## src/rtl/waveform_playback_pkg.sv

```systemverilog
// Shared mode constants and FSM state encoding for the waveform playback sequencer.
package waveform_playback_pkg;

  localparam logic [1:0] MODE_CONTINUOUS = 2'd0;
  localparam logic [1:0] MODE_SINGLE     = 2'd1;
  localparam logic [1:0] MODE_N_PASS     = 2'd2;

  typedef enum logic [1:0] {
    ST_IDLE = 2'd0,
    ST_PLAY = 2'd1,
    ST_DONE = 2'd2
  } play_state_t;

endpackage

```

## src/rtl/waveform_channel_counter.sv

```systemverilog
// One playback channel: latched region, word address, pass counter and finished flag.
module waveform_channel_counter
  import waveform_playback_pkg::*;
#(
  parameter int unsigned ADDR_WIDTH = 14,
  parameter int unsigned PASS_WIDTH = 16
) (
  input  logic                  clock,
  input  logic                  reset,
  input  logic                  load,
  input  logic                  advance,
  input  logic                  halt,
  input  logic [PASS_WIDTH-1:0] target,
  input  logic [ADDR_WIDTH-1:0] start_address,
  input  logic [ADDR_WIDTH-1:0] end_address,
  output logic [ADDR_WIDTH-1:0] address,
  output logic                  last,
  output logic                  finished,
  output logic                  live,
  output logic                  restart_c,
  output logic                  final_pass_c
);

  localparam logic [ADDR_WIDTH-1:0] ADDR_ONE = ADDR_WIDTH'(1);
  localparam logic [PASS_WIDTH-1:0] PASS_ONE = PASS_WIDTH'(1);
  localparam logic [PASS_WIDTH-1:0] PASS_MAX = '1;

  logic [ADDR_WIDTH-1:0] start_q;
  logic [ADDR_WIDTH-1:0] end_q;
  logic [PASS_WIDTH-1:0] passes_q;

  logic [ADDR_WIDTH-1:0] start_d;
  logic [ADDR_WIDTH-1:0] end_d;
  logic [ADDR_WIDTH-1:0] address_d;
  logic [PASS_WIDTH-1:0] passes_d;
  logic [PASS_WIDTH-1:0] passes_inc;
  logic                  live_d;
  logic                  finished_d;
  logic                  last_d;
  logic                  reload;

  // Next-state: load/wrap relatch the region, otherwise step or finish at the last word
  always_comb begin
    start_d      = start_q;
    end_d        = end_q;
    address_d    = address;
    passes_d     = passes_q;
    live_d       = live;
    finished_d   = finished;
    restart_c    = 1'b0;
    passes_inc   = (passes_q == PASS_MAX) ? passes_q : passes_q + PASS_ONE;
    // target of zero means unbounded (continuous mode)
    final_pass_c = (target != '0) && (passes_inc >= target);
    reload       = load || (advance && live && last && !final_pass_c);

    if (reload) begin
      start_d    = start_address;
      end_d      = end_address;
      address_d  = start_address;
      passes_d   = load ? '0 : passes_inc;
      live_d     = end_address > start_address;
      finished_d = !live_d;
      restart_c  = live_d;
    end else if (halt) begin
      live_d = 1'b0;
    end else if (advance && live) begin
      if (last) begin
        passes_d   = passes_inc;
        live_d     = 1'b0;
        finished_d = 1'b1;
      end else begin
        address_d = address + ADDR_ONE;
      end
    end

    // last is registered so the top sees it alongside the address it qualifies
    last_d = live_d && (address_d == end_d - ADDR_ONE);
  end

  // Channel state registers
  always_ff @(posedge clock) begin
    if (reset) begin
      start_q  <= '0;
      end_q    <= '0;
      address  <= '0;
      passes_q <= '0;
      live     <= 1'b0;
      finished <= 1'b0;
      last     <= 1'b0;
    end else begin
      start_q  <= start_d;
      end_q    <= end_d;
      address  <= address_d;
      passes_q <= passes_d;
      live     <= live_d;
      finished <= finished_d;
      last     <= last_d;
    end
  end

endmodule

```

## src/rtl/waveform_playback_sequencer.sv

```systemverilog
// Multi-channel waveform memory address sequencer with continuous, single and N-pass playback.
module waveform_playback_sequencer
  import waveform_playback_pkg::*;
#(
  parameter int unsigned CHANNELS     = 6,
  parameter int unsigned ADDR_WIDTH   = 14,
  parameter int unsigned READ_LATENCY = 2,
  parameter int unsigned PASS_WIDTH   = 16
) (
  input  logic                           clock,
  input  logic                           reset,
  input  logic                           enable,
  input  logic [1:0]                     mode,
  input  logic [PASS_WIDTH-1:0]          loop_count,
  input  logic                           trigger,
  input  logic                           resync,
  input  logic [CHANNELS*ADDR_WIDTH-1:0] start_address,
  input  logic [CHANNELS*ADDR_WIDTH-1:0] end_address,
  output logic [CHANNELS*ADDR_WIDTH-1:0] read_address,
  output logic [CHANNELS-1:0]            read_enable,
  output logic [CHANNELS-1:0]            word_valid,
  output logic                           sync_out,
  output logic                           busy,
  output logic                           done,
  output logic [PASS_WIDTH-1:0]          passes_done
);

  localparam logic [PASS_WIDTH-1:0] PASS_ONE = PASS_WIDTH'(1);
  localparam logic [PASS_WIDTH-1:0] PASS_MAX = '1;

  play_state_t           state;
  logic [PASS_WIDTH-1:0] target;
  logic                  sync_pulse;

  logic                  enter_c;
  logic                  resync_c;
  logic                  load_c;
  logic                  advance_c;
  logic                  halt_c;
  logic                  all_finish_c;
  logic [PASS_WIDTH-1:0] entry_target_c;
  logic [CHANNELS-1:0]   pass_end_c;

  logic [CHANNELS-1:0]   last;
  logic [CHANNELS-1:0]   finished;
  logic [CHANNELS-1:0]   restart_c;
  logic [CHANNELS-1:0]   final_pass_c;

  // Control decode: start, restart, stepping and completion lookahead
  always_comb begin
    enter_c        = (state == ST_IDLE) && enable && ((mode == MODE_CONTINUOUS) || trigger);
    resync_c       = (state == ST_PLAY) && enable && resync;
    load_c         = enter_c || resync_c;
    advance_c      = (state == ST_PLAY) && enable && !resync;
    halt_c         = !enable;
    pass_end_c     = {CHANNELS{advance_c}} & read_enable & last;
    // every channel is already finished or finishes on this edge
    all_finish_c   = &(finished | (pass_end_c & final_pass_c));
    entry_target_c = PASS_ONE;
    case (mode)
      MODE_CONTINUOUS: entry_target_c = '0;
      MODE_N_PASS:     entry_target_c = (loop_count == '0) ? PASS_ONE : loop_count;
      default:         entry_target_c = PASS_ONE;
    endcase
  end

  // Per-channel address generators
  for (genvar c = 0; c < CHANNELS; c++) begin : g_channel
    waveform_channel_counter #(
      .ADDR_WIDTH (ADDR_WIDTH),
      .PASS_WIDTH (PASS_WIDTH)
    ) u_channel (
      .clock         (clock),
      .reset         (reset),
      .load          (load_c),
      .advance       (advance_c),
      .halt          (halt_c),
      .target        (target),
      .start_address (start_address[c*ADDR_WIDTH +: ADDR_WIDTH]),
      .end_address   (end_address[c*ADDR_WIDTH +: ADDR_WIDTH]),
      .address       (read_address[c*ADDR_WIDTH +: ADDR_WIDTH]),
      .last          (last[c]),
      .finished      (finished[c]),
      .live          (read_enable[c]),
      .restart_c     (restart_c[c]),
      .final_pass_c  (final_pass_c[c])
    );
  end

  // Sequencer FSM with registered busy/done and the pass target latched on entry
  always_ff @(posedge clock) begin
    if (reset) begin
      state  <= ST_IDLE;
      busy   <= 1'b0;
      done   <= 1'b0;
      target <= '0;
    end else begin
      done <= 1'b0;
      if (!enable) begin
        state <= ST_IDLE;
        busy  <= 1'b0;
      end else begin
        case (state)
          ST_IDLE: begin
            if (enter_c) begin
              state  <= ST_PLAY;
              busy   <= 1'b1;
              target <= entry_target_c;
            end
          end
          ST_PLAY: begin
            if (!resync && (target != '0) && all_finish_c) begin
              state <= ST_DONE;
              busy  <= 1'b0;
              done  <= 1'b1;
            end
          end
          ST_DONE: begin
            state <= ST_IDLE;
          end
          default: begin
            state <= ST_IDLE;
            busy  <= 1'b0;
          end
        endcase
      end
    end
  end

  // Channel-0 completed-pass counter, cleared on every (re)start, saturating
  always_ff @(posedge clock) begin
    if (reset) begin
      passes_done <= '0;
    end else if (load_c) begin
      passes_done <= '0;
    end else if (pass_end_c[0] && (passes_done != PASS_MAX)) begin
      passes_done <= passes_done + PASS_ONE;
    end
  end

  // Undelayed sync: high in the cycle channel 0 presents its start address
  always_ff @(posedge clock) begin
    if (reset) begin
      sync_pulse <= 1'b0;
    end else begin
      sync_pulse <= restart_c[0];
    end
  end

  // Align word_valid and sync_out with memory read data
  if (READ_LATENCY == 0) begin : g_no_delay
    assign word_valid = read_enable;
    assign sync_out   = sync_pulse;
  end else begin : g_delay
    logic [READ_LATENCY-1:0][CHANNELS-1:0] valid_pipe;
    logic [READ_LATENCY-1:0]               sync_pipe;

    for (genvar i = 0; i < READ_LATENCY; i++) begin : g_stage
      if (i == 0) begin : g_first
        // First delay stage fed from the live address qualifiers
        always_ff @(posedge clock) begin
          if (reset) begin
            valid_pipe[i] <= '0;
            sync_pipe[i]  <= 1'b0;
          end else begin
            valid_pipe[i] <= read_enable;
            sync_pipe[i]  <= sync_pulse;
          end
        end
      end else begin : g_next
        // Subsequent delay stages
        always_ff @(posedge clock) begin
          if (reset) begin
            valid_pipe[i] <= '0;
            sync_pipe[i]  <= 1'b0;
          end else begin
            valid_pipe[i] <= valid_pipe[i-1];
            sync_pipe[i]  <= sync_pipe[i-1];
          end
        end
      end
    end

    assign word_valid = valid_pipe[READ_LATENCY-1];
    assign sync_out   = sync_pipe[READ_LATENCY-1];
  end

endmodule

```

## config.mk

```make
export PLATFORM = ihp-sg13g2
export DESIGN_NAME = waveform_playback_sequencer
export DESIGN_NICKNAME = d
export VERILOG_FILES = /design/src/rtl/waveform_playback_pkg.sv /design/src/rtl/waveform_channel_counter.sv /design/src/rtl/waveform_playback_sequencer.sv
export SDC_FILE = /design/constraint.sdc
export NUM_CORES = 1
export LEC_CHECK = 0
export BUFFER_PORTS_ARGS = -buffer_cell sg13g2_buf_2
export CAP_MARGIN = 10
export CELL_PAD_IN_SITES_DETAIL_PLACEMENT = 0
export CELL_PAD_IN_SITES_GLOBAL_PLACEMENT = 1
export CORE_ASPECT_RATIO = 2
export CORE_MARGIN = 24
export CORE_UTILIZATION = 51
export CTS_CLUSTER_DIAMETER = 80
export DETAILED_ROUTE_END_ITERATION = 10
export PLACE_DENSITY = 0.92
export SLEW_MARGIN = 15
export SYNTH_ARGS = -nofsm -noshare
export SYNTH_HDL_FRONTEND = slang
export SYNTH_SLANG_ARGS = --single-unit
```

## constraint.sdc

```tcl
create_clock -name clock -period 4 [get_ports clock]
set_input_delay 0.8 -clock clock [delete_from_list [all_inputs] [get_ports clock]]
set_output_delay 0.8 -clock clock [all_outputs]
set_load 0.1 [all_outputs]
```

* Yosys cells after proc, flatten, opt, wreduce, memory -nomap -nowiden
Cells that the tools add are included.
Operators by class: add/subtract/negate cells 19, $mul 0, divide/modulo/power cells 0, order comparisons 12, eq/ne operators 18, shifts and indexed selects 0, muxes and demuxes 123, bitwise gates (word level) 8, reduce and logical (&&, ||, !) cells 95
Operator list (count):
- 16-bit 2-to-1 mux | 37
- 14-bit 2-to-1 mux | 30
- 16-bit by 1-bit adder with 16-bit output, second input constant | 7
- 16-bit == test, second input constant | 6
- 16-bit >= comparator | 6
- 14-bit by 1-bit adder with 14-bit output, second input constant | 6
- 14-bit == test | 6
- 14-bit > comparator | 6
- 14-bit by 1-bit subtractor with 14-bit output, second input constant | 6
- 1-bit 2-to-1 mux | 51
- 1-bit logical AND | 38
- 2-bit nonzero test | 18
- 16-bit case mux with 2 select lines | 1
- 3-bit AND reduction | 8
- 6-bit AND | 3
- 16-bit zero test | 1
- 16-bit != test, second input constant | 1
- 16-bit nonzero test | 1
- 1-bit zero test | 13
- 1-bit logical OR | 8
- 6-bit bitwise OR | 1
- 6-bit AND reduction | 1
- 2-bit OR reduction | 3
- 2-bit == test, second input constant | 2
- other kinds (10) | 15
Storage, ports and cells: flip-flop bits (word level) 333, latch bits 0, memory bits (writable) 0, memory bits (read-only) 0, input port bits 191, output and inout port bits 115, logic and storage cells 321, memories kept 0

* Depth between registers and ports, before layout
Gate-level depths: netlist of run 1.
word-level depth 11, mapped depth 20, gate-level depth less buffers 12

* Hierarchy
A second synthesis of run 1 with hierarchy kept.
Unflattened totals: cells, all modules 4050, area, all modules 54274.1 sq um
By module, submodules not included:
- waveform_channel_counter | times used 6, cells each 629, area each 8262.5 sq um, seq. area each 2302.5 sq um
- waveform_playback_sequencer | times used 1, cells each 276, area each 4699.2 sq um, seq. area each 2498.4 sq um

* Worst setup path after synthesis of run 1
OpenSTA, ideal clock, no wires.
path type input to register, start point input enable, end point register g_channel[0].u_channel.last, library setup time 0.118 ns, data arrival time 2.752 ns, data required time 3.882 ns, slack 1.130 ns, cell stages on the path 16, path buffers 4, path through buf_8 nand3b_1 buf_2 buf_8 nor4_2 and3_1 buf_4 and4_1 nand4_1 nor2_1 xor2_1 xnor2_1 or3_1 nor4_1 mux2_1 and3_1
On the way: word-level cells in the longest chain between the ends 10, elaborated cells on any way between the ends 20, those cells by class add/sub: 1; eq/ne: 1; mux: 7; reduce/logical: 11
Ends and longest elaborated chain:
- from (decl) | RTL line waveform_playback_sequencer.sv:12 | input logic enable,
- 1-bit logical AND | RTL line waveform_playback_sequencer.sv:52, waveform_playback_sequencer.sv:54
- 1-bit logical AND | RTL line waveform_playback_sequencer.sv:54 | advance_c = (state == ST_PLAY) && enable && !resync;
- 1-bit logical AND | RTL line waveform_channel_counter.sv:54, waveform_channel_counter.sv:66
- 1-bit logical AND (2 in series) | RTL line waveform_channel_counter.sv:54 | reload = load || (advance && live && last && !final_pass_c);
- 1-bit logical OR | RTL line waveform_channel_counter.sv:54
- 14-bit 2-to-1 mux | RTL line waveform_channel_counter.sv:56 | if (reload) begin
- 14-bit by 1-bit subtractor with 14-bit output | RTL line waveform_channel_counter.sv:77 | last_d = live_d && (address_d == end_d - ADDR_ONE);
- 14-bit == test | RTL line waveform_channel_counter.sv:77
- 1-bit logical AND * | RTL line waveform_channel_counter.sv:77
- to (signal assigned) | RTL line waveform_channel_counter.sv:97 | last <= last_d;
- to (decl) | RTL line waveform_channel_counter.sv:17 | output logic last,
Mark *: on every way between the ends. The rest lies on a longest branch, timed or not. A chain may end at the register's enable or synchronous reset.

* Final worst setup path of run 1
start point register g_channel[4].u_channel.passes_q[1], end point register g_channel[4].u_channel.last
On the way: word-level cells in the longest chain between the ends 11, elaborated cells on any way between the ends 14, those cells by class add/sub: 2; order compare: 1; eq/ne: 2; mux: 4; reduce/logical: 5
Ends and longest elaborated chain:
- from (decl) | RTL line waveform_channel_counter.sv:30 | logic [PASS_WIDTH-1:0] passes_q;
- from (signal assigned) | RTL line waveform_channel_counter.sv:94 | passes_q <= passes_d;
- 16-bit by 1-bit adder with 16-bit output / 16-bit == test (equally long branches) | RTL line waveform_channel_counter.sv:51 | passes_inc = (passes_q == PASS_MAX) ? passes_q : passes_q + PASS_ONE;
- 16-bit 2-to-1 mux * | RTL line waveform_channel_counter.sv:51
- 16-bit >= comparator * | RTL line waveform_channel_counter.sv:53 | final_pass_c = (target != '0) && (passes_inc >= target);
- 1-bit logical AND * | RTL line waveform_channel_counter.sv:53
- 1-bit zero test * | RTL line waveform_channel_counter.sv:54
- 1-bit logical AND * | RTL line waveform_channel_counter.sv:54
- 1-bit logical OR * | RTL line waveform_channel_counter.sv:54
- 14-bit 2-to-1 mux | RTL line waveform_channel_counter.sv:56
- 14-bit by 1-bit subtractor with 14-bit output | RTL line waveform_channel_counter.sv:77
- 14-bit == test | RTL line waveform_channel_counter.sv:77
- 1-bit logical AND * | RTL line waveform_channel_counter.sv:77
- to (signal assigned) | RTL line waveform_channel_counter.sv:97
- to (decl) | RTL line waveform_channel_counter.sv:17
Marked as above.

==> results of run 1 <==
[routing by layer]
| metal | vias up | track usage [%] | share of wire [%] |
|---|---|---|---|
| Metal3 | 1457 | 15.35 | 36 |
| Metal2 | 13310 | 34.32 | 54 |
| Metal4 | 6 | 1.730 | 10 |
| Metal5 | - | 0 | 0.012 |
| Metal1 | 14410 | - | - |
[kinds of logic (layout without fill, tap and decap cells)]
family	count (synthesis)	in the layout	share of synthesized area (%)
AOI/OAI and AO/OA	796	796	14.91
xor gates and xnor gates	299	299	8.188
buffers and inverters	710	764	10.80
DFF	333	333	30.78
muxes	129	129	4.491
other	1	333	0.01369
and+or+nand+nor	1809	1809	30.81
[cell type report]
class                   count  area, sq um  area share (%)
clock inverters             2        12.70         0.02201
tie cells                 333         2417           4.188
multi-input cells        3033        30960           53.65
flip-flops and latches    333        16310           28.27
inverters                 155        843.7           1.462
clock buffers              57         2586           4.481
repair buffers            550         4572           7.924
[stage by stage]
step / instances / total power, mW / setup slack, ps / utilization (%) / hold slack [ps]
finish: 4463 / 9.784 / 619.4 / 56.38 / 257.8
global route: 4463 / 10.10 / 382.8 / 56.38 / 270.9
CTS: 4463 / 9.791 / 651.9 / 56.38 / 259.2
detailed placement: 4404 / 6.621 / 552.0 / 53.85 / 251.5
global placement: 4404 / 6.599 / 612.8 / 53.85 / 251.9
floorplan: 4409 / 6.223 / 1130 / - / 246.4
[sequential cells by signal, indices dropped and copies added (netlist names)]
name,cells
sync_out,1
g_delay.valid_pipe,6
passes_done,16
g_channel.u_channel.end_q,84
busy,1
word_valid,6
g_channel.u_channel.last,6
sync_pulse,1
g_channel.u_channel.passes_q,96
g_delay.sync_pipe,1
target,16
g_channel.u_channel.finished,6
done,1
g_channel.u_channel.address,84
g_channel.u_channel.live,6
state,2
[report_power, final]
| part | internal [mW] | switching (mW) | total [mW] |
|---|---|---|---|
| Sequential | 4.72 | 0.133 | 4.85 |
| Clock | 2.07 | 1.11 | 3.18 |
| Combinational | 0.652 | 1.10 | 1.75 |
[placed cells by master (no fill, tap or decap)]
| master | netlist | final |
|---|---|---|
| nor4_2 | 15 | 15 |
| nor2b_2 | 1 | 1 |
| buf_1 | 400 | 236 |
| a21oi_2 | 2 | 2 |
| nor2b_1 | 116 | 116 |
| nor2_1 | 388 | 388 |
| nand4_1 | 83 | 83 |
| mux2_1 | 127 | 127 |
| or2_1 | 34 | 34 |
| nor3_2 | 9 | 9 |
| nand2_2 | 2 | 2 |
| and2_1 | 155 | 155 |
| buf_16 | 4 | 57 |
| inv_2 | 0 | 1 |
| a221oi_1 | 59 | 59 |
| a21o_1 | 51 | 51 |
| or4_1 | 23 | 23 |
| nand3_1 | 142 | 142 |
| and4_1 | 36 | 36 |
| and3_1 | 32 | 32 |
| nor2_2 | 3 | 3 |
| nand2_1 | 315 | 315 |
| and3_2 | 1 | 1 |
| xor2_1 | 114 | 114 |
| nor4_1 | 64 | 64 |
| nor3_1 | 172 | 172 |
| tiehi | 1 | 333 |
| nand3b_1 | 36 | 36 |
| dfrbpq_1 | 333 | 333 |
| or3_1 | 25 | 25 |
| buf_2 | 94 | 312 |
| o21ai_1 | 303 | 303 |
| inv_1 | 155 | 156 |
| a22oi_1 | 93 | 93 |
| buf_4 | 44 | 2 |
| nand2b_1 | 157 | 157 |
| mux4_1 | 2 | 2 |
| a21oi_1 | 288 | 288 |
| xnor2_1 | 185 | 185 |
[worst max-delay path, delay by kind of cell, from the launching register on]
| kind | cells | cell delay [ps] |
|---|---|---|
| and+or+nand+nor | 9 | 1680 |
| buffers and inverters | 5 | 920 |
| AOI/OAI and AO/OA | 3 | 500 |
| DFF | 1 | 180 |
[worst paths after layout]
check                                      from                           to  slack, ps  depth (start not counted)
max          g_channel[4].u_channel.passes_q[1]  g_channel[4].u_channel.last        620                         17
min                                  sync_pulse         g_delay.sync_pipe[0]        260                          1
max reg2reg  g_channel[4].u_channel.passes_q[1]  g_channel[4].u_channel.last        620                         17
min reg2reg                          sync_pulse         g_delay.sync_pipe[0]        260                          1
==> flow_summary.toml, run 1 <==
[floorplanning]
rows = 119
core_area_sq_um = 102300
die_y_um = 503.9
start_util_pct = 51.79
die_area_sq_um = 139100
die_x_um = 276.0
tap_cells = 0
io-pin-count = 306

[sta]
fin_skew_ps = 11.43
slew_headroom_pct = 74.77
drv_slew = 0
period_needed_ps = 3381
fmax_mhz = 295.8
worst_pin_slew_ps = 632.7
period_share_pct = 84.52
drv_fanout = 0
setup_viol = 0
rsz0062_at_grt = "no"
tns_ps = 0
finalHoldViolCount = 0

[critical_path]
arrival_ps = 3550
cpMaxStageDelayCell = "nor2_1"
cpMostUsedCell = "buf_1"
critPathKind = "flip-flop to flip-flop"
required_ps = 4170
crit_fanout = 8
cp_cell_sequence = "buf_1 > and4_1 > buf_1 > nand2_1 > buf_1 > nor2_1 > o21ai_1 > and4_1 > a221oi_1 > buf_1 > buf_1 > or4_1 > nand4_1 > or4_1 > a21oi_2 > or3_1 > and4_1"
slowest_delay_ps = 320
crit_path_end_kind = "flip-flop"
startpoint_type = "flip-flop"

[global_route]
gr-usage-all-layers_pct = 12.29
grt_pass1_vias = 26770
grt_max_degree = 9
antenna_found_initial = 0
grt_pass1_wl_mm = 197.8
grt.overflow.total = 0

[route]
vias = 29190
viasPerCell = 6.539
dr.pass1.iters = 5
wire_per_inst_um = 29.94
wl_metal2_mm = 71.85
dr_wl_metal4_mm = 13.58
drc_errors = 0
ant_nets = 0
wl_metal3_mm = 48.18
totalWireLength_mm = 133.6
dr.first_iter.drc_count = 2568

[synth]
synth_area_leaders = "dfrbpq_1 (31%), buf_1 (5.5%), nor2_1 (5.3%), o21ai_1 (5.2%), xnor2_1 (5.1%)"
yosys_warnings = 1
synth_cell_type_count = 39
syn_area_sq_um = 53010
syn_inst = 4077
synthTopCellsByCount = "buf_1 (400), nor2_1 (388), dfrbpq_1 (333)"
yosys.area.top_type = "dfrbpq_1"
synth_seq_area_share_pct = 30.78
synth_top_area_share_pct = 30.78
avgSynthCellArea_sq_um = 13.00
ys_ff_latch = 333
synth.most_common_cell = "buf_1"
synthFlopType = "dfrbpq_1"

[clock_tree]
clk_latency_ps = 290
cts.sinks = 333
path_clk_slew_ps = 30
cts_setup_buffers = 0
root_buffer = "buf_16"
ctsLongestPathBuffers = 3
cts_made_buffers = 51
cts_hold_buf = 0
cts_resized = 0
htree_levels = 3
cts_tree = "done"

[hold_path]
hp-class = "flip-flop to flip-flop"

[cells_and_area]
nFillCells = 6023
antenna_cells = 0
finalInstanceArea_sq_um = 57710
nNetsFinal = 4648
drive_gt1_share_pct = 9.075
areaGrowthSynthToFinish_pct = 8.862

[power_and_ir_drop]
ir_drop_mv = 5.518
powerDensity_nw_per_um2 = 169.6
p_leak_nw = 3000

[place]
gp_congestion = 0.5568
postPlaceCellArea_sq_um = 55110
port_buffers = 305
hpwl_mm = 111.1

[flow_run]
cap_violations = 0

[run_status]
run_status = "finished clean"
No activity file was read; power rests on OpenSTA's default activity.
==> run 2: changes to the inputs <==
CORE_UTILIZATION = 48   (was 51)
PLACE_DENSITY = 0.87   (was 0.92)
clock period = 3.2 ns   (was 4 ns; I/O delays follow)
==> run 2 against run 1 <==
Fmax up 15%. Sequential cell count unchanged. Worst setup slack worse by 370 ps. Clock power up 26%. Die area up 5.4%. Register-to-register slack worse by 370 ps. Non-clock buffer count up 65. First-iteration DRC count down 15%. Core utilization down 3.0 points. Via count down 1.1%. Critical path type unchanged. Critical endpoint unchanged. Highest routed layer unchanged.
==> flow_summary.toml, run 2 (same netlist as run 1, synthesis figures left out) <==
[global_route]
grt.overflow.total = 0
antenna_found_initial = 0
grt_max_degree = 9
grt_pass1_vias = 27140
grt_pass1_wl_mm = 199.8
gr-usage-all-layers_pct = 11.75

[place]
hpwl_mm = 111.9
gp_congestion = 0.5631
postPlaceCellArea_sq_um = 55610
dp_slack_ps = -42.07
port_buffers = 305

[sta]
fin_ws_ps = 252.5
period_share_pct = 92.11
fin_skew_ps = 9.283
fmax_mhz = 339.3
rsz0062_at_grt = "no"
drv_fanout = 0
slew_headroom_pct = 77.09
period_needed_ps = 2947
finalHoldViolCount = 0
drv_slew = 0
worst_pin_slew_ps = 574.4
setup_viol = 0
holdWs_ps = 257.7

[floorplanning]
die_y_um = 518.0
core_area_sq_um = 109100
die_x_um = 283.0
die_area_sq_um = 146600
tap_cells = 0
rows = 123
io-pin-count = 306
start_util_pct = 48.57

[power_and_ir_drop]
p_leak_nw = 3388
clkPwrFrac_pct = 32.7
powerDensity_nw_per_um2 = 210.6
p_int_mw = 9.344
p_seq_share_pct = 49.4
p_sw_mw = 2.927
power.share.combinational_pct = 17.9
ir_drop_mv = 8.927
switching_share_pct = 23.85

[route]
dr.first_iter.drc_count = 2189
wire_per_inst_um = 29.64
drc_errors = 0
wl_metal3_mm = 48.73
viasPerCell = 6.372
dr_wl_metal4_mm = 11.73
wl_metal2_mm = 73.78
ant_nets = 0
dr.pass1.iters = 5
totalWireLength_mm = 134.3
vias = 28870

[hold_path]
hp-class = "flip-flop to flip-flop"

[critical_path]
cp_cell_sequence = "buf_1 > and4_1 > nand2_1 > buf_1 > a221oi_1 > o21ai_1 > o21ai_1 > a21o_1 > buf_1 > buf_1 > or4_1 > nand4_1 > or4_1 > a21oi_2 > or3_1 > and4_1"
cpMostUsedCell = "buf_1"
startpoint_type = "flip-flop"
critPathKind = "flip-flop to flip-flop"
slowest_delay_ps = 320
arrival_ps = 3120
cpMaxStageDelayCell = "and4_1"
crit_path_end_kind = "flip-flop"
required_ps = 3370
crit_fanout = 8

[clock_tree]
clk_latency_ps = 290
cts_hold_buf = 0
ctsLongestPathBuffers = 3
cts_made_buffers = 52
root_buffer = "buf_16"
cts.sinks = 333
htree_levels = 3
cts_tree = "done"
path_clk_slew_ps = 30

[cells_and_area]
mostFrequentLayoutCells = "nor2_1 (387), dfrbpq_1 (333), tiehi (333)"
register_area_sq_um = 16310
multi_input_area_sq_um = 30960
layout_commonest_cell = "nor2_1"
largest_reg_flops = 96
antenna_cells = 0
drive_gt1_share_pct = 9.426
top_regs = "g_channel.u_channel.passes_q (96), g_channel.u_channel.address (84), g_channel.u_channel.end_q (84)"
finalInstanceArea_sq_um = 58280
nNetsFinal = 4714
nFillCells = 6566
top_register = "g_channel.u_channel.passes_q"
areaGrowthSynthToFinish_pct = 9.954

[flow_run]
cap_violations = 0

[run_status]
run_status = "finished clean"
## run 2: layout make-up
type                    instances  share of cell area, %
clock buffers                  58                  4.477
repair buffers                615                  8.769
tie cells                     333                  4.147
multi-input cells            3033                  53.13
inverters                     155                  1.448
flip-flops and latches        333                  27.99
clock inverters                 3                0.04358
## run 2: through the flow
stage	cells	setup TNS (ps)	total power, mW	utilization [%]
after CTS	4526	0	12.29	53.37
after global placement	4465	-12.81	8.270	50.96
after global routing	4530	0	12.67	53.41
after floorplan	4409	0	7.778	-
after detailed placement	4465	-42.07	8.291	50.96
final	4530	0	12.27	53.41
## run 2: power by group through the flow
stage / combinational (mW) / clock, mW / sequential [mW]
2_1_floorplan: 1.44 / 0 / 6.34
3_3_place_gp: 2.17 / 0 / 6.11
3_5_place_dp: 2.18 / 0 / 6.11
4_1_cts: 2.19 / 4.04 / 6.06
5_1_grt: 2.40 / 4.19 / 6.08
6_report: 2.20 / 4.01 / 6.06
## run 2: worst paths after layout
kind	start	end	slack, ps	cells after the start
hold reg to reg	g_delay.valid_pipe[5]	word_valid[5]	260	1
setup reg to reg	g_channel[4].u_channel.passes_q[1]	g_channel[4].u_channel.last	250	16
setup / recovery	g_channel[4].u_channel.passes_q[1]	g_channel[4].u_channel.last	250	16
hold / removal	g_delay.valid_pipe[5]	word_valid[5]	260	1
## run 2: worst max-delay path, delay by kind of cell (launching register included)
family / cells / cell delay [ps]
flip-flops: 1 / 190
AND/OR/NAND/NOR: 7 / 1390
buffers and inverters: 4 / 650
AO/OA/AOI/OAI: 5 / 610
## run 2: per-layer routing
layer   up-vias  GRT usage (%)  share of wire (%)
Metal4        8          1.587                8.7
Metal1    14560              -                  -
Metal3     1173          14.92                 36
Metal2    13130          32.55                 55
Metal5        -              0             0.0082
## run 2: repair_timing
| action | CTS | global route |
|---|---|---|
| gates resized for setup | 0 | 1 |
| setup buffers | 0 | 4 |
| setup endpoints to repair | 0 | 9 |
==> run 3: changes to the inputs <==
ABC_AREA = 1   (was not set)
CORE_UTILIZATION = 46   (was 48)
PLACE_DENSITY = 0.86   (was 0.87)
==> run 3 against run 2 <==
Clock skew barely moved. The run now ends with negative setup slack unresolved. Synthesized cell count decreased by 15%. First-iteration DRC count shrank 26%. Non-clock buffer count is 793 higher. Wire length shrank 14%. Register-to-register slack got worse by 930 ps. Core utilization is 9.9 points higher. Largest cell class unchanged. Clock power is essentially flat. Hold slack better by 2.0 ps.
==> flow_summary.toml, run 3 <==
[run_status]
run_status = "finished, violations left"
failed_checks = "negative setup slack"

[clock_tree]
cts_tree = "done"
htree_levels = 3
cts.sinks = 333
ctsLongestPathBuffers = 3
clk_latency_ps = 290
path_clk_slew_ps = 30
cts_made_buffers = 51
root_buffer = "buf_16"
cts_hold_buf = 0

[critical_path]
crit_family = "buffers and inverters"
cpMaxStageDelayCell = "dfrbpq_1"
crit_buf_inv = 32
required_ps = 3350
arrival_ps = 4040
slowest_delay_ps = 180
crit_fanout = 3
r2r_cells = 46
cpMostUsedCell = "buf_1"
crit_path_end_kind = "flip-flop"
startpoint_type = "flip-flop"
crit_cells = 46
critPathKind = "flip-flop to flip-flop"

[route]
wl_metal3_mm = 40.16
drc_errors = 0
viasPerCell = 5.206
totalWireLength_mm = 115.2
dr.first_iter.drc_count = 1620
dr_wl_metal4_mm = 9.981
dr.pass1.iters = 5
wl_metal2_mm = 64.98
wire_per_inst_um = 22.69
ant_nets = 0
vias = 26430
highest_layer = "Metal5"

[synth]
synthTopCellsByCount = "nand2_1 (659), nor2_1 (585), inv_1 (431)"
synthFlopType = "dfrbpq_1"
synth_top_area_share_pct = 37.60
ys_ff_latch = 333
synth_seq_area_share_pct = 37.60
synth.most_common_cell = "nand2_1"
synth_cell_type_count = 35
yosys.area.top_type = "dfrbpq_1"
syn_inst = 3479
syn_area_sq_um = 43390
yosys_warnings = 1
avgSynthCellArea_sq_um = 12.47
synth_area_leaders = "dfrbpq_1 (38%), nand2_1 (11%), nor2_1 (9.8%), inv_1 (5.4%), a21oi_1 (5.0%)"

[floorplanning]
tap_cells = 0
start_util_pct = 46.41
die_x_um = 265.2
io-pin-count = 306
core_area_sq_um = 93490
die_y_um = 482.3
die_area_sq_um = 127900
rows = 114

[power_and_ir_drop]
powerDensity_nw_per_um2 = 209.6
power_mw = 12.41
ir_drop_mv = 16.71
p_leak_nw = 2406

[cells_and_area]
mostFrequentLayoutCells = "buf_1 (950), nand2_1 (588), nor2_1 (522)"
antenna_cells = 0
top_register = "g_channel.u_channel.passes_q"
top_regs = "g_channel.u_channel.passes_q (96), g_channel.u_channel.address (84), g_channel.u_channel.end_q (84)"
drive_gt1_share_pct = 16.84
largest_reg_flops = 96
areaGrowthSynthToFinish_pct = 36.51
layout_commonest_cell = "buf_1"
nFillCells = 5361
nNetsFinal = 5263

[sta]
period_needed_ps = 3881
period_share_pct = 121.3
finalHoldViolCount = 0
setup_viol = 15
drv_slew = 0
tns_ps = -4539
rsz0062_at_grt = "yes"
fin_ws_ps = -680.9
fin_skew_ps = 9.151
worst_pin_slew_ps = 354.1
fmax_mhz = 257.7
drv_fanout = 0
slew_headroom_pct = 85.88

[hold_path]
hp-class = "flip-flop to flip-flop"
worstHoldPathCells = 1

[place]
dp_slack_ps = -681.1
port_buffers = 305
hpwl_mm = 92.80
gp_congestion = 0.5527

[global_route]
grt_pass1_vias = 24590
grt_max_degree = 9
grt_pass1_wl_mm = 170.3
grt.overflow.total = 0
gr-usage-all-layers_pct = 11.53
antenna_found_initial = 0

[flow_run]
cap_violations = 0
run 3: cell count changes after synthesis, sizes merged, moves of 66 or more:
cell,delta
nand2,+393
nor2,+216
o21ai,-160
buf,-355
nor3,-77
xor2,-78
nor2b,-66
mux2,-127
and2,-138
inv,+288
run 3: metal layers:
| layer | GRT usage, % | up-vias |
|---|---|---|
| Metal1 | - | 14100 |
| Metal2 | 32.08 | 11370 |
| Metal3 | 14.53 | 964 |
| Metal4 | 1.453 | 2 |
| Metal5 | 0 | - |
run 3: cells by family (layout without fill, tap and decap cells):
family	count (synthesis)	count (layout)	synth area share (%)
simple gates	1819	1819	34.00
buf+inv	643	1909	11.17
compound gates	503	503	11.19
flops	333	333	37.60
xor+xnor	180	180	6.022
other cells	1	333	0.01673
run 3: repair_timing:
| action | 4_1_cts | 5_1_grt |
|---|---|---|
| resized for setup | 68 | 282 |
| pin swaps | 34 | 111 |
| setup endpoints to repair | 33 | 102 |
| setup buffers | 145 | 107 |
run 3: worst paths after layout:
path,slack (ps),to,start
worst max-delay path,-680,g_channel[5].u_channel.passes_q[9],g_channel[5].u_channel.passes_q[2]
worst min-delay path,260,word_valid[3],g_delay.valid_pipe[3]
worst max register to register,-680,g_channel[5].u_channel.passes_q[9],g_channel[5].u_channel.passes_q[2]
worst min register to register,260,word_valid[3],g_delay.valid_pipe[3]
run 3: layout make-up:
| cell class | count | area [sq um] | share of cell area, % |
|---|---|---|---|
| Inverter | 443 | 2459 | 4.151 |
| Timing Repair Buffer | 1408 | 12270 | 20.72 |
| Clock buffer | 58 | 2609 | 4.405 |
| Tie cell | 333 | 2417 | 4.080 |
| Multi-Input combinational cell | 2502 | 23150 | 39.09 |
| Sequential cell | 333 | 16320 | 27.56 |
run 3: through the flow:
step | util (%) | instance area (sq um) | hold slack, ps | cells
after floorplan | - | 45880 | 246.4 | 3811
after global placement | 56.73 | 53040 | 249.1 | 4798
after detailed placement | 56.73 | 53040 | 254.6 | 4798
after CTS | 60.98 | 57010 | 262.3 | 4999
after global routing | 63.35 | 59230 | 267.6 | 5077
final | 63.35 | 59230 | 259.7 | 5077
run 3: report_power, final:
group	total (mW)	internal (mW)	switching, mW
combinational	2.46	0.969	1.49
clock	3.98	2.61	1.37
sequential	5.97	5.89	0.0815
